### config.mk
export PLATFORM = ihp-sg13g2
export DESIGN_NAME = barrel_rotl_pipe_flat
export DESIGN_NICKNAME = d
export VERILOG_FILES = /design/src/rtl/barrel_rotl_pipe_if.sv /design/src/rtl/barrel_rotl_pipe.sv /design/src/flat_wrapper.sv
export SDC_FILE = /design/constraint.sdc
export NUM_CORES = 1
export LEC_CHECK = 0
export BUFFER_PORTS_ARGS = -buffer_cell sg13g2_buf_1
export CAP_MARGIN = 20
export CORE_ASPECT_RATIO = 0.9
export CORE_MARGIN = 20
export CORE_UTILIZATION = 47
export CTS_CLUSTER_SIZE = 6
export DETAILED_ROUTE_END_ITERATION = 7
export PLACE_DENSITY = 0.85
export SYNTH_ARGS = -nofsm -noshare
export SYNTH_HDL_FRONTEND = slang
export SYNTH_SLANG_ARGS = --single-unit
### constraint.sdc
create_clock -name clk -period 0.9 [get_ports clk]
set_input_delay 0.18 -clock clk [delete_from_list [all_inputs] [get_ports clk]]
set_output_delay 0.18 -clock clk [all_outputs]
set_load 0.005 [all_outputs]
### src/rtl/barrel_rotl_pipe_if.sv
// rtl/barrel_rotl_pipe_if.sv - valid/ready bundle for the pipelined left rotator
interface barrel_rotl_pipe_if #(
  parameter int WIDTH = 8,
  parameter int SHW   = 3
);
  logic             in_valid;
  logic             in_ready;
  logic [WIDTH-1:0] in;
  logic [SHW-1:0]   shift;
  logic             out_valid;
  logic             out_ready;
  logic [WIDTH-1:0] out;

  modport master (
    output in_valid, in, shift, out_ready,
    input  in_ready, out_valid, out
  );

  modport slave (
    input  in_valid, in, shift, out_ready,
    output in_ready, out_valid, out
  );
endinterface

### src/rtl/barrel_rotl_pipe.sv
// rtl/barrel_rotl_pipe.sv - log2(WIDTH)-stage left rotator with collapsing valid/ready pipe
module barrel_rotl_pipe #(
  parameter int WIDTH = 8,
  parameter int SHW   = 3
) (
  input logic               clk,
  input logic               rst_n,
  barrel_rotl_pipe_if.slave bus
);
  logic [SHW-1:0]            v;
  logic [SHW-1:0]            ld;
  logic [SHW-1:0]            src_v;
  logic [SHW-1:0][WIDTH-1:0] d;
  logic [SHW-1:0][WIDTH-1:0] src_d;
  logic [SHW-1:0][WIDTH-1:0] rot_d;
  logic [SHW-1:0][SHW-1:0]   s;
  logic [SHW-1:0][SHW-1:0]   src_s;
  logic                      full_run;
  logic                      unused_shift;

  // Stage k rotates by 2^k when bit k of the shift it carries is set.
  always_comb begin
    src_v[0] = bus.in_valid;
    src_d[0] = bus.in;
    src_s[0] = bus.shift;
    for (int k = 1; k < SHW; k++) begin
      src_v[k] = v[k-1];
      src_d[k] = d[k-1];
      src_s[k] = s[k-1];
    end
    for (int k = 0; k < SHW; k++) begin
      rot_d[k] = src_s[k][k] ? ((src_d[k] << (1 << k)) | (src_d[k] >> (WIDTH - (1 << k))))
                             : src_d[k];
    end
  end

  // A stage may load when it or any stage downstream of it is empty, or the output drains.
  always_comb begin
    full_run = 1'b1;
    for (int k = SHW - 1; k >= 0; k--) begin
      full_run = full_run & v[k];
      ld[k]    = bus.out_ready | ~full_run;
    end
  end

  always_ff @(posedge clk or negedge rst_n) begin
    if (!rst_n) begin
      v <= '0;
      d <= '0;
      s <= '0;
    end else begin
      for (int k = 0; k < SHW; k++) begin
        if (ld[k]) begin
          v[k] <= src_v[k];
          if (src_v[k]) begin
            d[k] <= rot_d[k];
            s[k] <= src_s[k];
          end
        end
      end
    end
  end

  assign bus.in_ready  = ld[0];
  assign bus.out_valid = v[SHW-1];
  assign bus.out       = d[SHW-1];

  // Consumed shift bits and the last stage's copy are kept only for visibility.
  assign unused_shift = ^s;
endmodule
### src/flat_wrapper.sv
// flat-port wrapper written by rule: the top's interface ports become plain ports
module barrel_rotl_pipe_flat 
#(
  parameter int WIDTH = 8,
  parameter int SHW   = 3
)
  (clk, rst_n, bus_in_valid, bus_in, bus_shift, bus_out_ready, bus_in_ready, bus_out_valid, bus_out);
  barrel_rotl_pipe_if #(.WIDTH(WIDTH), .SHW(SHW)) bus_i ();
  input logic clk;
  input logic rst_n;
  input wire logic [$bits(bus_i.in_valid)-1:0] bus_in_valid;
  input wire logic [$bits(bus_i.in)-1:0] bus_in;
  input wire logic [$bits(bus_i.shift)-1:0] bus_shift;
  input wire logic [$bits(bus_i.out_ready)-1:0] bus_out_ready;
  output wire logic [$bits(bus_i.in_ready)-1:0] bus_in_ready;
  output wire logic [$bits(bus_i.out_valid)-1:0] bus_out_valid;
  output wire logic [$bits(bus_i.out)-1:0] bus_out;
  assign bus_i.in_valid = bus_in_valid;
  assign bus_i.in = bus_in;
  assign bus_i.shift = bus_shift;
  assign bus_i.out_ready = bus_out_ready;
  assign bus_in_ready = bus_i.in_ready;
  assign bus_out_valid = bus_i.out_valid;
  assign bus_out = bus_i.out;
  barrel_rotl_pipe #(.WIDTH(WIDTH), .SHW(SHW)) u_core (.clk(clk), .rst_n(rst_n), .bus(bus_i));
endmodule
* Word-level counts from Yosys, hierarchy flattened
Cells that the tools add are included.
** Storage, ports and cells
- Register bits :: 33
- Word-level logic and storage cells :: 25
- Bits of input ports :: 15
** Cells by class
- Bitwise gates (word level) :: 11
- Reduce and logical (&&, ||, !) cells :: 3
- Multiplexer cells :: 3
** Operator list (number)
- $mux W8 :: 3
- $or A8 B1 Y8 :: 1
- $or A8 B2 Y8 :: 1
- $or A8 B4 Y8 :: 1
- $reduce_and A2 Y1 :: 3
- $not A1 Y1 :: 3
- $or A1 B1 Y1 :: 3
- $and A1 B1 Y1 :: 2

* Longest topological paths before layout
Gate-level depths: netlist of the first run.
- Depth in word-level cells :: 5
- Depth in mapped cells :: 4

* Least setup slack after synthesis of the first run
OpenSTA, ideal clock, no wires.
- Kind :: input to register
- From :: input port bus_out_ready
- To :: register u_core.s[1] (netlist name)
- Stages on the path :: 4
- Buffers on the path :: 1
- Data arrival time :: 0.738 ns
- Setup slack :: 0.039 ns
- Cell sequence :: nand3b_1 -> o21ai_1 -> buf_8 -> mux2_1
** On the way
- Longest elaborated chain between the ends :: 2
** RTL lines
- from (decl) :: line flat_wrapper.sv:14 : input wire logic [$bits(bus_i.out_ready)-1:0] bus_out_ready;
- $or A1 B1 Y1 :: line barrel_rotl_pipe.sv:42 : ld[k] = bus.out_ready | ~full_run;
- $reduce_and A2 Y1 (no source line)
- to (signal, indexed assignment) :: line barrel_rotl_pipe.sv:57 : s[k] <= src_s[k];
- to (decl) :: line barrel_rotl_pipe.sv:16 : logic [SHW-1:0][SHW-1:0] s;
No other way between the ends.
A chain may end at the register's enable or synchronous reset.

* Worst setup path after layout of the first run
- From :: register u_core.v[2]
- To :: output port bus_in_ready
** On the way
- Longest elaborated chain between the ends :: 4
** RTL lines
- from (decl) :: line barrel_rotl_pipe.sv:10 : logic [SHW-1:0] v;
- from (signal, indexed assignment) :: line barrel_rotl_pipe.sv:54 : v[k] <= src_v[k];
- $and A1 B1 Y1 (2 in a row) :: line barrel_rotl_pipe.sv:41 : full_run = full_run & v[k];
- $not A1 Y1 :: line barrel_rotl_pipe.sv:42
- $or A1 B1 Y1 :: line barrel_rotl_pipe.sv:42
- to (decl) :: line flat_wrapper.sv:15 : output wire logic [$bits(bus_i.in_ready)-1:0] bus_in_ready;
No other way between the ends.

==> impl_metrics.yaml, run 1 <==
status:
  outcome: "finished, violations left"
  failed_checks: "setup timing"
floorplanning:
  dieArea_sq_mm: 0.01307
  ios: 25
  taps: 0
  fp.dieH_um: 110.5
  initial_core_util_pct: 51.92
  fp.dieW_um: 118.3
  rows: 17
  core_area_sq_mm: 0.004997
synthesis:
  yosysUniqueCellTypes: 11
  synth-seq-cells: 30
  yosysWarnings: 1
  synth_area_sq_mm: 0.002595
  avgSynthCellArea_sq_um: 24.95
  synth-seq-area-share_pct: 56.64
  synth_nets: 119
  netlist_instances: 104
timing:
  tightest_slew_ps: 257.2
  setup_viol: 10
  fin_ws_ps: -105.7
  fin_setup_tns_ps: -715.7
  drv_fanout: 0
  skew_ps: 6.692
  fmax_mhz: 994.3
  slew_viol_final: 0
  period_needed_ps: 1006
  rsz0062_at_grt: "yes"
  relSlewSlack_pct: 89.74
  finalHoldViolations: 0
  holdWs_ps: 135.0
  finalCritPeriodShare_pct: 111.7
routing:
  dr.pass1.iters: 4
  route.metal4.wl_um: 17
  wl_metal3_mm: 1.520
  ant_nets: 0
  drc: 0
  wl_mm: 3.302
  wl_metal2_mm: 1.764
  drt-initial-drc-count: 24
  vias_per_cell: 5.593
  vias: 783
  wl_per_cell_um: 23.59
pwr:
  leakagePower_nw: 147.7
  totalPowerFinal_mw: 3.900
  power_density_mw_per_mm2: 1300
  max-vdd-ir-drop_uv: 4276
cells_and_area:
  fillers: 240
  area_delta_synth_final_pct: 15.66
  drive_above_1_share_pct: 17.14
  finish.instance_area_sq_mm: 0.003001
  diodes: 0
  layout.nets: 155
  final_util_pct: 60.06
  mostFrequentLayoutCells: "mux2_1, buf_1, dfrbpq_1, buf_4"
  final_common_cell: "mux2_1"
  multi_input_area_sq_mm: 0.001014
  seq_area_sq_mm: 0.001473
  fin_cells: 140
worst_setup_path:
  reg2reg_depth: 6
  crit_path_start_kind: "flip-flop"
  crit_fanout: 2
  rr_endpoint: "u_core.d[2]$_DFFE_PN0P_"
  crit_path_end_kind: "primary output"
  r2r_start: "u_core.v[2]$_DFFE_PN0P_"
  reg2reg_slack_ps: -80
  critPathRequiredTime_ps: 720
  worstSetupPathType: "flip-flop to primary output"
  arrival_ps: 830
clocking:
  clkLatencyLatePin_ps: 210
  cts-htree-levels: 3
  cts_tree: "done"
  clock-sinks: 30
  clock-root-buffer: "buf_4"
  path_clk_slew_ps: 40
  cts_made_buffers: 9
  cts_buffer_depth: 2
place:
  placed_area_sq_mm: 0.002816
  numPlacedInstances: 125
  port_buffers: 24
  place_ws_ps: -53.62
  place.gp.congestion: 0.5334
  place.detailed.hpwl_mm: 2.631
worst_hold_path:
  hold_class: "input pin to flip-flop"
  min_path_cells: 2
  min_to: "u_core.v[0]$_DFFE_PN0P_"
  min_from: "bus_in_valid"
global_route:
  grt_usage_pct: 3.969
  grt_pass1_wl_mm: 5.457
  overflow: 0
  grt_max_degree: 9
  antenna_found_initial: 0
  first_global_vias: 835
job:
  max_cap_violations: 0
[how the worst max path moves through the flow]
| stage | from | end | slack, ps | cells past startpoint |
|---|---|---|---|---|
| after floorplan | bus_out_ready | u_core.s[1]$_DFFE_PN0P_ | 40 | 4 |
| after global placement | bus_out_ready | u_core.d[1]$_DFFE_PN0P_ | -40 | 6 |
| after detailed placement | bus_out_ready | u_core.d[2]$_DFFE_PN0P_ | -50 | 6 |
| after CTS | u_core.v[2]$_DFFE_PN0P_ | bus_in_ready | -100 | 4 |
| after global routing | u_core.v[2]$_DFFE_PN0P_ | bus_in_ready | -180 | 4 |
| final | u_core.v[2]$_DFFE_PN0P_ | bus_in_ready | -110 | 4 |
[critical path: stages (launching register included)]
cell,delay (ps)
dfrbpq_2,190
nand3b_1,110
buf_2,100
or2_2,130
buf_2,80
[cell usage after synthesis]
cell type / instances / share of area [%]
mux2_1: 51 / 36
dfrbpq_1: 30 / 57
buf_1: 11 / 3.1
nand2_1: 3 / 0.84
nand2b_1: 3 / 1.0
buf_2: 1 / 0.35
buf_8: 1 / 0.91
inv_1: 1 / 0.21
nand3b_1: 1 / 0.49
o21ai_1: 1 / 0.35
or2_2: 1 / 0.42
[power breakdown]
group	total (mW)	switching, mW	internal, mW
combinational	0.755	0.236	0.519
sequential	2.47	0.145	2.32
clock	0.675	0.304	0.371
total	3.90	0.685	3.21
[metal layers]
metal	up-vias	part of all wire [%]	global-route usage [%]
Metal4	0	0.51	0
Metal2	323	53	9.801
Metal5	-	0	0
Metal3	6	46	6.475
Metal1	454	-	-
[area by class of cell]
cell class	count	share of cell area, %
Sequential cell	30	49.09
Multi-Input combinational cell	60	33.80
Timing Repair Buffer	38	12.21
Clock buffer	9	4.353
Clock inverter	2	0.3628
Inverter	1	0.1814
[kinds of logic after synthesis]
| logic type | share of synthesized area [%] |
|---|---|
| muxes | 35.66 |
| DFF | 56.64 |
| buffers and inverters | 4.545 |
| and+or+nand+nor | 2.797 |
| AOI/OAI and AO/OA | 0.3497 |
[flip-flops by register name, indices dropped and copies added, names as in the netlist]
name,flops
u_core.bus.out,8
u_core.d,16
u_core.s,3
u_core.v,3
[repair_timing]
| action | in CTS | in global routing |
|---|---|---|
| gates resized for setup | 4 | 2 |
| hold buffers | 0 | 0 |
| endpoints found under the setup margin | 9 | 27 |
| setup buffers | 4 | 1 |
| pin swaps | 2 | 0 |
No activity file was read; power rests on OpenSTA's default activity.
==> inputs of run 2 (changes only) <==
CORE_UTILIZATION = 50   (was 47)
PLACE_DENSITY = 0.89   (was 0.85)
==> impl_metrics.yaml, run 2 (synthesis results as in run 1) <==
worst_setup_path:
  worstSetupPathType: "flip-flop to primary output"
  crit_slowest_cell: "dfrbpq_2"
  cp_common_cell: "buf_2"
  critPathRequiredTime_ps: 720
  cp_slowest_stage_delay_ps: 200
  arrival_ps: 860
  crit_fanout: 3
  crit_path_start_kind: "flip-flop"
  crit_path_end_kind: "primary output"
  path_cells: "nand3b_1, buf_2, or2_2, buf_2"
timing:
  period_needed_ps: 1045
  finalCritPeriodShare_pct: 116.1
  skew_ps: 3.113
  fmax_mhz: 957.1
  slew_viol_final: 0
  tightest_slew_ps: 193.7
  rsz0062_at_grt: "yes"
  drv_fanout: 0
  setup_viol: 20
  relSlewSlack_pct: 92.27
  fin_ws_ps: -144.8
  holdWs_ps: 147.4
  finalHoldViolations: 0
cells_and_area:
  diodes: 0
  finish.instance_area_sq_mm: 0.002994
  regMostFlops: "u_core.d"
  final_common_cell: "mux2_1"
  drive_above_1_share_pct: 15.17
  largest_register_ffs: 16
  fillers: 233
  layout.nets: 160
  area_delta_synth_final_pct: 15.38
  mostFrequentLayoutCells: "mux2_1, buf_1, dfrbpq_1, buf_4, buf_2"
routing:
  wl_metal3_mm: 1.528
  drt-initial-drc-count: 40
  dr.pass1.iters: 4
  ant_nets: 0
  drc: 0
  wl_metal2_mm: 1.914
  wl_per_cell_um: 23.96
  route.metal4.wl_um: 31
  vias_per_cell: 5.572
  vias: 808
  wl_mm: 3.474
floorplanning:
  core_area_sq_mm: 0.004843
  dieArea_sq_mm: 0.01256
  fp.dieW_um: 115.9
  initial_core_util_pct: 53.58
  taps: 0
  fp.dieH_um: 108.3
  ios: 25
  rows: 17
global_route:
  overflow: 0
  grt_pass1_wl_mm: 5.263
  grt_usage_pct: 3.941
  antenna_found_initial: 0
  grt_max_degree: 9
  first_global_vias: 834
pwr:
  leakagePower_nw: 136.8
  max-vdd-ir-drop_uv: 4464
  power_density_mw_per_mm2: 1305
clocking:
  path_clk_slew_ps: 40
  clock-root-buffer: "buf_4"
  cts_buffer_depth: 2
  cts_tree: "done"
  cts-htree-levels: 3
  cts_made_buffers: 9
  clkLatencyLatePin_ps: 210
  clock-sinks: 30
  cts_hold_buf: 0
status:
  failed_checks: "setup timing"
  outcome: "finished, violations left"
job:
  max_cap_violations: 0
place:
  placed_area_sq_mm: 0.002776
  place.gp.congestion: 0.5323
  place.detailed.hpwl_mm: 2.645
  port_buffers: 24
worst_hold_path:
  hold_class: "input pin to flip-flop"
[run 2: cell count changes in the layout (fill, tap and decap cells not counted)]
cell	before	now
buf_8	5	2
nand2_1	1	2
buf_2	5	6
buf_1	28	34
nand2_2	2	1
buf_4	9	10
[run 2: final timing paths]
| kind | depth (start not counted) | slack, ps | end | from |
|---|---|---|---|---|
| min in group asynchronous | 1 | 270 | u_core.v[0]$_DFFE_PN0P_ | rst_n |
| max in group asynchronous | 2 | 380 | u_core.d[10]$_DFFE_PN0P_ | rst_n |
| worst max register to register | 7 | -130 | u_core.d[8]$_DFFE_PN0P_ | u_core.v[1]$_DFFE_PN0P_ |
| worst min-delay path | 2 | 150 | u_core.v[0]$_DFFE_PN0P_ | bus_in_valid |
| worst max-delay path | 4 | -140 | bus_in_ready | u_core.v[1]$_DFFE_PN0P_ |
| worst min register to register | 1 | 300 | u_core.v[2]$_DFFE_PN0P_ | u_core.v[1]$_DFFE_PN0P_ |
[run 2: repair_timing]
action / CTS / global route
setup buffers: 4 / 7
hold endpoints to repair: 0 / 0
gates cloned: 0 / 0
pin swaps: 1 / 3
gates resized for setup: 4 / 1
endpoints found under the setup margin: 1 / 27
[run 2: per-stage QoR]
stage / total power, mW / TNS (ps) / setup WS [ps] / util [%] / std cells
2_1_floorplan: 3.058 / 0 / 38.70 / - / 104
3_3_place_gp: 3.213 / -365.1 / -38.43 / 57.32 / 125
3_5_place_dp: 3.258 / -537.7 / -41.98 / 57.32 / 125
4_1_cts: 3.945 / -724.5 / -92.71 / 61.00 / 140
5_1_grt: 4.085 / -3248 / -220.1 / 61.82 / 145
6_report: 3.905 / -2005 / -144.8 / 61.82 / 145
[run 2: critical path: cells and delay by family (launching register included)]
| family | cells | cell delay (ps) |
|---|---|---|
| DFF | 1 | 200 |
| and+or+nand+nor | 2 | 260 |
| buffers and inverters | 2 | 190 |
[run 2: power by group]
part	internal [mW]	switching, mW
sequential	2.32	0.153
clock	0.371	0.295
combinational	0.520	0.242
[run 2: final cells by class]
cell class	instances	area (sq um)	area share, %
clock inverters	2	10.89	0.3636
flip-flops and latches	30	1473	49.21
clock buffers	9	130.6	4.364
repair buffers	43	362.9	12.12
inverters	1	5.443	0.1818
multi-input cells	60	1011	33.76
[run 2: metal layers]
metal   track usage, %  vias up  part of all wire, %
Metal1               -      464                    -
Metal2           9.657      338                   55
Metal3           6.488        6                   44
Metal4               0        0                 0.89
Metal5               0        -                    0
==> inputs of run 3 (changes only) <==
RECOVER_POWER = 100   (was default)
==> impl_metrics.yaml, run 3 (synthesis results as in run 1) <==
status:
  outcome: "finished, violations left"
  failed_checks: "setup timing"
global_route:
  overflow: 0
  grt_max_degree: 9
  antenna_found_initial: 0
  first_global_vias: 834
  metal4_usage_pct: 0
  grt_pass1_wl_mm: 5.263
  use_metal2_pct: 9.657
  grt.busiest_layer: "Metal2"
  grt_usage_pct: 3.941
  grt_use_metal3_pct: 6.488
timing:
  fin_setup_tns_ps: -2003
  skew_ps: 3.113
  rsz0062_at_grt: "yes"
  finalHoldViolations: 0
  tightest_slew_ps: 210.0
  period_needed_ps: 1045
  finalCritPeriodShare_pct: 116.1
  fin_ws_ps: -144.9
  drv_fanout: 0
  holdWs_ps: 148.0
  relSlewSlack_pct: 91.63
  slew_viol_final: 0
  setup_viol: 20
  fmax_mhz: 957.1
clocking:
  cts_made_buffers: 9
  cts_buffer_depth: 2
  clock-sinks: 30
  cts_hold_buf: 0
  clock-root-buffer: "buf_4"
  path_clk_slew_ps: 40
  clkLatencyLatePin_ps: 210
  cts-htree-levels: 3
  cts_tree: "done"
worst_hold_path:
  min_from: "bus_in_valid"
  min_to: "u_core.v[0]$_DFFE_PN0P_"
  hold_class: "input pin to flip-flop"
  min_path_cells: 2
place:
  place.gp.congestion: 0.5323
  port_buffers: 24
  place.detailed.hpwl_mm: 2.645
cells_and_area:
  regMostFlops: "u_core.d"
  mostFrequentLayoutCells: "mux2_1, buf_1, dfrbpq_1, buf_4, buf_2"
  final_common_cell: "mux2_1"
  drive_above_1_share_pct: 13.79
  final_util_pct: 61.75
  largest_register_ffs: 16
  fillers: 235
  diodes: 0
  layout.nets: 160
  area_delta_synth_final_pct: 15.24
worst_setup_path:
  worstSetupPathType: "flip-flop to primary output"
  crit_path_end_kind: "primary output"
  crit_slowest_cell: "dfrbpq_2"
  crit_path_start_kind: "flip-flop"
  arrival_ps: 860
  reg2reg_depth: 7
  reg2reg_slack_ps: -130
  cp_slowest_stage_delay_ps: 200
  cp_common_cell: "buf_2"
  path_cells: "nand3b_1, buf_2, or2_2, buf_2"
  crit_fanout: 3
  rr_endpoint: "u_core.d[8]$_DFFE_PN0P_"
  critPathRequiredTime_ps: 720
  r2r_start: "u_core.v[1]$_DFFE_PN0P_"
routing:
  vias: 808
  dr.pass1.iters: 4
  ant_nets: 0
  drc: 0
  drt-initial-drc-count: 36
  wl_mm: 3.474
  wl_per_cell_um: 23.96
  vias_per_cell: 5.572
floorplanning:
  core_area_sq_mm: 0.004843
  rows: 17
  ios: 25
  fp.dieH_um: 108.3
  fp.dieW_um: 115.9
  taps: 0
  initial_core_util_pct: 53.58
  dieArea_sq_mm: 0.01256
pwr:
  max-vdd-ir-drop_uv: 4460
  seqPwrFrac_pct: 63.5
  swShare_pct: 17.68
  comb_power_share_pct: 19.5
  p_clk_share_pct: 17.1
  leakagePower_nw: 136.7
  p_int_mw: 3.214
  power_density_mw_per_mm2: 1306
  power.switching_uw: 690.1
job:
  max_cap_violations: 0
-- run 3: cell types whose count changed in the layout (fill, tap and decap cells not counted) --
cell,previous run,this run
buf_1,34,36
buf_2,6,4
-- run 3: worst max-delay path, delay by kind of cell (launching register included) --
family / cells / cell delay [ps]
flops: 1 / 200
simple gates: 2 / 260
buf+inv: 2 / 190
-- run 3: worst max-delay path by stage --
stage	cells after the start	endpoint	slack (ps)	start
after floorplan	4	u_core.s[1]$_DFFE_PN0P_	40	bus_out_ready
after global placement	6	u_core.d[2]$_DFFE_PN0P_	-40	bus_out_ready
after detailed placement	6	u_core.d[5]$_DFFE_PN0P_	-40	bus_out_ready
after CTS	4	bus_in_ready	-90	u_core.v[2]$_DFFE_PN0P_
after global routing	4	bus_in_ready	-220	u_core.v[1]$_DFFE_PN0P_
final	4	bus_in_ready	-140	u_core.v[1]$_DFFE_PN0P_
-- run 3: area by class of cell --
type	count	area [sq um]	share of cell area [%]
flip-flops and latches	30	1473	49.27
clock inverters	2	10.89	0.3641
multi-input cells	60	1011	33.80
repair buffers	43	359.3	12.01
inverters	1	5.443	0.1820
clock buffers	9	130.6	4.369
-- run 3: routing by layer --
metal,routed length [um],vias to the layer above
Metal3,1524,6
Metal1,-,465
Metal2,1918,337
Metal4,31,0
Metal5,0,-
-- run 3: power by group through the flow --
| stage | clock network, mW | logic (mW) | registers (mW) |
|---|---|---|---|
| 2_1_floorplan | 0 | 0.619 | 2.44 |
| 3_3_place_gp | 0 | 0.729 | 2.48 |
| 3_5_place_dp | 0 | 0.753 | 2.50 |
| 4_1_cts | 0.691 | 0.765 | 2.49 |
| 5_1_grt | 0.735 | 0.828 | 2.52 |
| 6_report | 0.666 | 0.761 | 2.48 |
-- run 3: per-stage QoR --
step	std cells	power [mW]	setup WS, ps	area, sq um
after floorplan	104	3.058	38.70	2595
after global routing	145	4.084	-220.1	2990
after global placement	125	3.213	-38.43	2776
after detailed placement	125	3.258	-41.98	2776
final	145	3.904	-144.9	2990
after CTS	140	3.945	-92.71	2954
-- run 3: repair_timing --
item,CTS,global route
gates resized for setup,4,1
endpoints found under the setup margin,1,27
setup buffers,4,7
endpoints found under the hold margin,0,0
pin swaps,1,3
